**src/rtl/rv_pkg.sv**
```systemverilog
// Shared RV32I definitions: default widths and common register/word types.
package rv_pkg;

    localparam int XLEN_DEF  = 32;
    localparam int NREGS_DEF = 32;

    typedef logic [4:0]          reg_idx_t;
    typedef logic [XLEN_DEF-1:0] xword_t;

endpackage : rv_pkg

```
**src/rtl/reg_scoreboard.sv**
```systemverilog
// Pending-write scoreboard: one bit per architectural register, set at issue,
// cleared at writeback, wiped by a pipeline flush. Bit 0 (x0) is never pending.
module reg_scoreboard
    import rv_pkg::*;
#(
    parameter int NREGS = NREGS_DEF
) (
    input  logic                     clk,
    input  logic                     rst_n,
    input  logic                     issue_valid,
    input  logic [$clog2(NREGS)-1:0] issue_rd,
    input  logic                     wb_valid,
    input  logic [$clog2(NREGS)-1:0] wb_rd,
    input  logic                     flush,
    output logic [NREGS-1:0]         busy_vec
);

    localparam int AW = $clog2(NREGS);

    logic [NREGS-1:0] r_pend;
    logic [NREGS-1:0] w_pend_nxt;

    // Next pending state: flush beats issue, issue beats writeback (WAW keeps the newer producer pending).
    always_comb begin
        w_pend_nxt = r_pend;
        for (int r = 1; r < NREGS; r++) begin
            if (flush) begin
                w_pend_nxt[r] = 1'b0;
            end else if (issue_valid && (issue_rd == AW'(r))) begin
                w_pend_nxt[r] = 1'b1;
            end else if (wb_valid && (wb_rd == AW'(r))) begin
                w_pend_nxt[r] = 1'b0;
            end
        end
        w_pend_nxt[0] = 1'b0;
    end

    // Pending-bit register, cleared asynchronously by reset.
    always_ff @(posedge clk or negedge rst_n) begin
        if (!rst_n) begin
            r_pend <= '0;
        end else begin
            r_pend <= w_pend_nxt;
        end
    end

    assign busy_vec = r_pend;

endmodule : reg_scoreboard

```
**src/rtl/regfile_scoreboard.sv**
```systemverilog
// Integer register file with NUM_RD combinational read ports, one write port,
// optional writeback-to-read bypass, x0 hardwired to zero, and a per-register
// pending scoreboard that decode uses to stall on in-flight producers.
module regfile_scoreboard
    import rv_pkg::*;
#(
    parameter int XLEN   = XLEN_DEF,
    parameter int NREGS  = NREGS_DEF,
    parameter int NUM_RD = 2,
    parameter bit BYPASS = 1'b1
) (
    input  logic                            clk,
    input  logic                            rst_n,
    input  logic [NUM_RD*$clog2(NREGS)-1:0] rs_addr,
    output logic [NUM_RD*XLEN-1:0]          rs_data,
    output logic [NUM_RD-1:0]               rs_busy,
    input  logic                            issue_valid,
    input  logic [$clog2(NREGS)-1:0]        issue_rd,
    input  logic                            wb_valid,
    input  logic [$clog2(NREGS)-1:0]        wb_rd,
    input  logic [XLEN-1:0]                 wb_data,
    input  logic                            flush,
    output logic [NREGS-1:0]                busy_vec
);

    localparam int AW = $clog2(NREGS);

    logic [XLEN-1:0]  r_regs [NREGS];
    logic [NREGS-1:0] w_busy_vec;

    reg_scoreboard #(
        .NREGS (NREGS)
    ) u_scoreboard (
        .clk         (clk),
        .rst_n       (rst_n),
        .issue_valid (issue_valid),
        .issue_rd    (issue_rd),
        .wb_valid    (wb_valid),
        .wb_rd       (wb_rd),
        .flush       (flush),
        .busy_vec    (w_busy_vec)
    );

    assign busy_vec = w_busy_vec;

    // Register array: async clear, writes to x0 are discarded (flush does not block writes).
    always_ff @(posedge clk or negedge rst_n) begin
        if (!rst_n) begin
            for (int r = 0; r < NREGS; r++) begin
                r_regs[r] <= '0;
            end
        end else if (wb_valid && (wb_rd != '0)) begin
            r_regs[wb_rd] <= wb_data;
        end
    end

    // Per-port read mux and busy lookup; a matching same-cycle writeback both
    // forwards its data and satisfies the dependency when bypass is enabled.
    // Reads are forced to zero while reset is held so a bypassed writeback
    // cannot leak through.
    for (genvar g = 0; g < NUM_RD; g++) begin : g_rd
        logic [AW-1:0] w_addr;
        logic          w_zero;
        logic          w_hit;

        assign w_addr = rs_addr[g*AW +: AW];
        assign w_zero = (w_addr == '0);
        assign w_hit  = BYPASS && wb_valid && (wb_rd == w_addr);

        assign rs_data[g*XLEN +: XLEN] = (!rst_n || w_zero) ? '0 :
                                         w_hit              ? wb_data :
                                                              r_regs[w_addr];
        assign rs_busy[g] = !w_zero && !w_hit && w_busy_vec[w_addr];
    end

endmodule : regfile_scoreboard

```
**config.mk**
```make
export PLATFORM = asap7
export DESIGN_NAME = regfile_scoreboard
export DESIGN_NICKNAME = d
export VERILOG_FILES = /design/src/rtl/rv_pkg.sv /design/src/rtl/reg_scoreboard.sv /design/src/rtl/regfile_scoreboard.sv
export SDC_FILE = /design/constraint.sdc
export NUM_CORES = 2
export LEC_CHECK = 0
export BUFFER_PORTS_ARGS = -buffer_cell BUFx3_ASAP7_75t_R
export CORE_MARGIN = 0.5
export CORE_UTILIZATION = 63
export CORNER = BC
export DETAILED_ROUTE_END_ITERATION = 8
export GPL_TIMING_DRIVEN = 0
export HOLD_SLACK_MARGIN = 15.0
export PLACE_DENSITY = 0.82
export SLEW_MARGIN = 25
export SYNTH_ARGS = -nofsm -noshare
export SYNTH_HDL_FRONTEND = slang
export SYNTH_SLANG_ARGS = --single-unit
```
**constraint.sdc**
```tcl
# times in ps, capacitances in fF
create_clock -name clk -period 270 [get_ports clk]
set_input_delay 40.5 -clock clk [delete_from_list [all_inputs] [get_ports clk]]
set_output_delay 40.5 -clock clk [all_outputs]
set_load 5 [all_outputs]
```
* After elaboration in Yosys (flattened, before gate mapping)
Index checks and enable logic that the tools add are counted.
Cells by class: $lt $le $gt $ge 6, equality and inequality tests 64, muxes and demuxes 110, bitwise gates (word level) 3, reductions and logical operators 111
Operators with widths (number):
- $bwmux W1024 | 1
- $bmux W32 S5 | 2
- $mux W32 | 9
- $demux W32 S5 | 1
- $eq A5 B5 Y1 const B | 32
- $mux W1 | 95
- $reduce_bool A3 Y1 | 31
- $eq A5 B4 Y1 const B | 16
- $logic_and A1 B1 Y1 | 70
- $eq A5 B3 Y1 const B | 8
- $eq A5 B2 Y1 const B | 4
- $ge A6 B6 Y1 const B | 3
- $not A5 Y6 | 3
- $lt A5 B6 Y1 const B | 2
- $bmux W1 S5 | 2
- $eq A5 B1 Y1 const B | 2
- $eq A5 B5 Y1 | 2
- $logic_not A5 Y1 | 2
- $lt A6 B1 Y1 const B | 1
- $logic_not A1 Y1 | 5
- $reduce_bool A5 Y1 | 1
- $logic_or A1 B1 Y1 | 2
Word-level totals: register bits after elaboration 1055, bits of input ports 57, output and inout port bits 98, word-level logic and storage cells 357

* Logic depth before layout (Yosys ltp)
depth after elaboration 6, mapped depth 10, mapped depth without buffers 6

* Hierarchy
A second synthesis with hierarchy kept.
Unflattened totals: cells, all modules 7388, area total of the unflattened synthesis 957.527 um^2
By module, submodules not included:
- regfile_scoreboard | instances 1, cells an instance 7213, area each 933.587 um^2, seq. area each 376.047 um^2
- reg_scoreboard | instances 1, cells an instance 175, area each 23.940 um^2, seq. area each 11.751 um^2

* Least setup slack after synthesis
OpenSTA, ideal clock, no wires.
path kind input to output, from input port rs_addr[9], to output port rs_data[62], arrival 219.2 ps, required time 229.5 ps, setup slack 10.3 ps, stages 8, path buffers 2, cells stage by stage BUFx3 -> INVx1 -> AO22x1 -> OR4x1 -> AND2x2 -> BUFx4f -> OA21x2 -> AO32x1
On the way: word-level cells in the longest chain between the ends 6, elaborated cells between the ends (all ways) 10, those cells by class 1 x eq/ne; 5 x mux; 1 x bitwise; 3 x reduce/logical
Ends and longest elaborated chain:
- from (decl) | RTL line regfile_scoreboard.sv:14 | input logic [NUM_RD*$clog2(NREGS)-1:0] rs_addr,
- $not A5 Y6 (implied by the code) | RTL line regfile_scoreboard.sv:72 | r_regs[w_addr];
- $bmux W32 S5 | RTL line regfile_scoreboard.sv:72
- $mux W32 (implied by the code) (2 in a row) | RTL line regfile_scoreboard.sv:72
- $mux W32 | RTL line regfile_scoreboard.sv:71 | w_hit ? wb_data :
- $mux W32 * | RTL line regfile_scoreboard.sv:70 | assign rs_data[g*XLEN +: XLEN] = (!rst_n || w_zero) ? '0 :
- to (decl) | RTL line regfile_scoreboard.sv:15 | output logic [NUM_RD*XLEN-1:0] rs_data,
Mark *: on every way between the ends. The rest lies on a longest branch, timed or not. The select of a mux whose other input is x is not followed.

* Worst setup path in the final report
from register r_regs[661] (netlist bit), to output port rs_data[53]
On the way: word-level cells in the longest chain between the ends 5
Ends and longest elaborated chain:
- from (decl) | RTL line regfile_scoreboard.sv:28 | logic [XLEN-1:0] r_regs [NREGS];
- from (signal, indexed assignment) | RTL line regfile_scoreboard.sv:53 | r_regs[wb_rd] <= wb_data;
- $bmux W32 S5 | RTL line regfile_scoreboard.sv:72
- $mux W32 (implied by the code) (2 in a row) | RTL line regfile_scoreboard.sv:72
- $mux W32 | RTL line regfile_scoreboard.sv:71
- $mux W32 | RTL line regfile_scoreboard.sv:70
Every way passes these cells. The select of a mux whose other input is x is not followed.

==> results.sh <==
export IMPL_startpoint_type="flop"
export IMPL_dp_hpwl_mm=36.1
export IMPL_crit_path_max_incr_delay_ps=52
export IMPL_finalSetupViolCount=66
export IMPL_fp_dieH_um=39.7
export IMPL_drt_total_wl_mm=51.1
export IMPL_required_ps=230
export IMPL_place_gp_congestion=0.938
export IMPL_min_path_type="in -> async"
export IMPL_yosys_warnings=1
export IMPL_cp_buffers_inverters=2
export IMPL_rows=143
export IMPL_place_inst=8756
export IMPL_fmax_ghz=2.78
export IMPL_drt_iter0_markers=5790
export IMPL_vias=100044
export IMPL_slew_viol_final=77
export IMPL_power_density_nw_per_um2=19200
export IMPL_clockBufferDepth=3
export IMPL_utilization=0.727
export IMPL_fillers=7503
export IMPL_synth_avg_cell_area_um2=0.130
export IMPL_viasPerCell=10.8
export IMPL_core_um2=1490
export IMPL_drive_gt1_frac=0.295
export IMPL_drv_cap=0
export IMPL_max_slew_margin=-0.0541
export IMPL_portBuffers=147
export IMPL_clock_latency_ps=94
export IMPL_finalWorstSetupSlack_ps=-89.3
export IMPL_post_route_drc_count=0
export IMPL_cts_root_buffer="BUFx8"
export IMPL_grt_use_total=0.372
export IMPL_antenna_cells=0
export IMPL_ys_seq_area_frac=0.412
export IMPL_cts_tree="built"
export IMPL_grt_pass1_vias=77209
export IMPL_start_util=0.632
export IMPL_synth_top_flop_cell="DFFASRHQNx1"
export IMPL_crit_cells=8
export IMPL_cellLeakagePower_nw=571
export IMPL_peakVddDrop_mv=12.5
export IMPL_rsz0062_at_grt="yes"
export IMPL_die_area_um2=1570
export IMPL_worst_slew_pin_transition_ps=337
export IMPL_status="finished with violations"
export IMPL_fin_crit_ps=359
export IMPL_cp_arrival_ps=319
export IMPL_ctsHtreeMaxLevel=2
export IMPL_io_pins=155
export IMPL_cp_max_fo=2
export IMPL_cts_buffers=53
export IMPL_critPathTopFamily="simple AND/OR/NAND/NOR gates"
export IMPL_ff2ff_path_depth=6
export IMPL_slowest_stage="DFFASRHQNx1"
export IMPL_antenna_left=0
export IMPL_cts_sinks=1023
export IMPL_syn_cell_area_um2=942
export IMPL_fin_skew_ps=0
export IMPL_clk_pin_slew_ps=17
export IMPL_timing_final_crit_share=1.33
export IMPL_dr_pass1_iters=9
export IMPL_async_reset_ff_frac=1.00
export IMPL_final_common_cell="AO21x1"
export IMPL_postSynthRegisterBits=1023
export IMPL_hold_viol=0
export IMPL_ys_types=41
export IMPL_area_growth_pct=15.1
export IMPL_wl_m2_mm=8.89
export IMPL_wl_per_cell_um=5.51
export IMPL_final_nets=8930
export IMPL_tns_ps=-4847
export IMPL_crit_chain="BUFx3, NAND2x1, OA21x2, AO21x1, OR4x1, OA211x2, OR3x1, BUFx3"
export IMPL_mostFrequentLayoutCells="1,381 x AO21x1, 1,091 x NOR2x1, 1,023 x DFFASRHQNx1, 1,023 x TIEHIx1, 676 x BUFx2"
export IMPL_criticalPathCategory="reg -> out"
export IMPL_cp_end_kind="output port"
export IMPL_place_ws_ps=-146
export IMPL_grt_ovfl_total=0
export IMPL_wl_m4_mm=12.9
export IMPL_dieWidth_um=39.7
export IMPL_cpMostUsedCell="BUFx3"
export IMPL_violations="slew limit, setup timing"
export IMPL_grt_max_degree=131
export IMPL_final_cells=9274
export IMPL_grt_pass1_wl_mm=63.7
export IMPL_syn_instance_count=7220
export IMPL_wl_m3_mm=18.1
==> final timing paths <==
| check | startpoint | to | slack [ps] |
|---|---|---|---|
| worst max-delay path | r_regs[661] | rs_data[53] | -89 |
| worst min-delay path | rst_n | r_regs[99] | 17 |
| worst max register to register | u_scoreboard.busy_vec[5] | u_scoreboard.busy_vec[5] | 123 |
| worst min register to register | u_scoreboard.busy_vec[14] | u_scoreboard.busy_vec[14] | 49 |
| max in group asynchronous | rst_n | r_regs[652] | 116 |
| min in group clk | wb_data[26] | r_regs[762] | 21 |
==> logic make-up (layout without fill, tap and decap cells) <==
kind of cell / Yosys count / in the layout / share of synthesized area
other: 2 / 1024 / 0.0000929
AND/OR/NAND/NOR: 2476 / 2476 / 0.232
AO/OA/AOI/OAI: 2487 / 2487 / 0.273
flip-flops: 1023 / 1023 / 0.412
buffers and inverters: 1225 / 1899 / 0.0820
XOR/XNOR: 7 / 7 / 0.00119
==> layout make-up <==
class / instances / area [um^2] / share of cell area
well taps: 358 / 10.4 / 0.00963
clock buffers: 67 / 19.1 / 0.0176
repair buffers: 577 / 55.1 / 0.0508
multi-input cells: 4970 / 478 / 0.441
flip-flops and latches: 1023 / 388 / 0.358
plain buffers: 711 / 61.5 / 0.0567
tie cells: 1024 / 44.8 / 0.0413
inverters: 513 / 22.6 / 0.0209
clock inverters: 31 / 4.49 / 0.00414
==> synthesized netlist by cell type (15+ instances only) <==
library cell | count | area (um^2)
OR3x1 | 180 | 15.7
AND4x1 | 19 | 1.94
AO22x1 | 44 | 5.77
AND2x2 | 313 | 27.4
BUFx3 | 60 | 5.25
AND3x1 | 77 | 6.74
NOR2x1 | 1094 | 95.7
OAI21x1 | 33 | 3.85
AO221x1 | 76 | 11.1
DFFASRHQNx1 | 1023 | 388
AO21x1 | 1392 | 122
OA33x2 | 20 | 2.92
AOI22x1 | 47 | 6.85
NAND2x1 | 662 | 57.9
OR5x1 | 15 | 1.75
OR2x2 | 50 | 4.37
AO32x1 | 38 | 4.43
AO33x2 | 20 | 2.92
AOI21x1 | 19 | 2.22
OA211x2 | 603 | 70.3
BUFx2 | 627 | 45.7
INVx1 | 510 | 22.3
OA21x2 | 117 | 11.9
OR4x1 | 61 | 6.23
OA22x2 | 35 | 5.10
==> timing repair <==
item                                   in CTS  in global routing
hold buffers                              179                  2
setup endpoints to repair                  66                 66
endpoints found under the hold margin    1365                  7
setup buffers                             153                 76
gates cloned                               10                  0
pin swaps                                 147                 89
==> report_power, final <==
part / total [mW] / internal [mW] / leakage, nW / switching (mW)
combinational: 7.65 / 3.89 / 426 / 3.76
clock: 4.38 / 2.11 / 21.5 / 2.27
sequential: 8.75 / 7.02 / 123 / 1.73
==> worst min-delay path, delay by kind of cell <==
family	cells	cell delay, ps
buffers and inverters	5	86
==> registers in the layout, summed over array words and instances, names as in the netlist <==
| register | count |
|---|---|
| r_regs | 992 |
| u_scoreboard.busy_vec | 31 |
==> metrics by stage <==
| step | cell area [um^2] | power [mW] | hold slack [ps] |
|---|---|---|---|
| after CTS | 1070 | 19.9 | 15.1 |
| final | 1080 | 20.8 | 16.8 |
| after global placement | 1010 | 15.5 | 48.1 |
| after floorplan | 987 | 13.7 | 23.6 |
| after detailed placement | 1010 | 15.3 | 48.5 |
| after global routing | 1080 | 20.7 | 17.5 |
==> metal layers <==
metal  up-vias  part of all wire  GRT usage
M7           -             0.014     0.0267
M6         482             0.067      0.115
M5        2274              0.14      0.283
M4        6178              0.25      0.347
M3       17132              0.35      0.577
M2       47093              0.17      0.607
M1       26885                 -          -
Note: power is estimated with default switching activity, not from simulation.
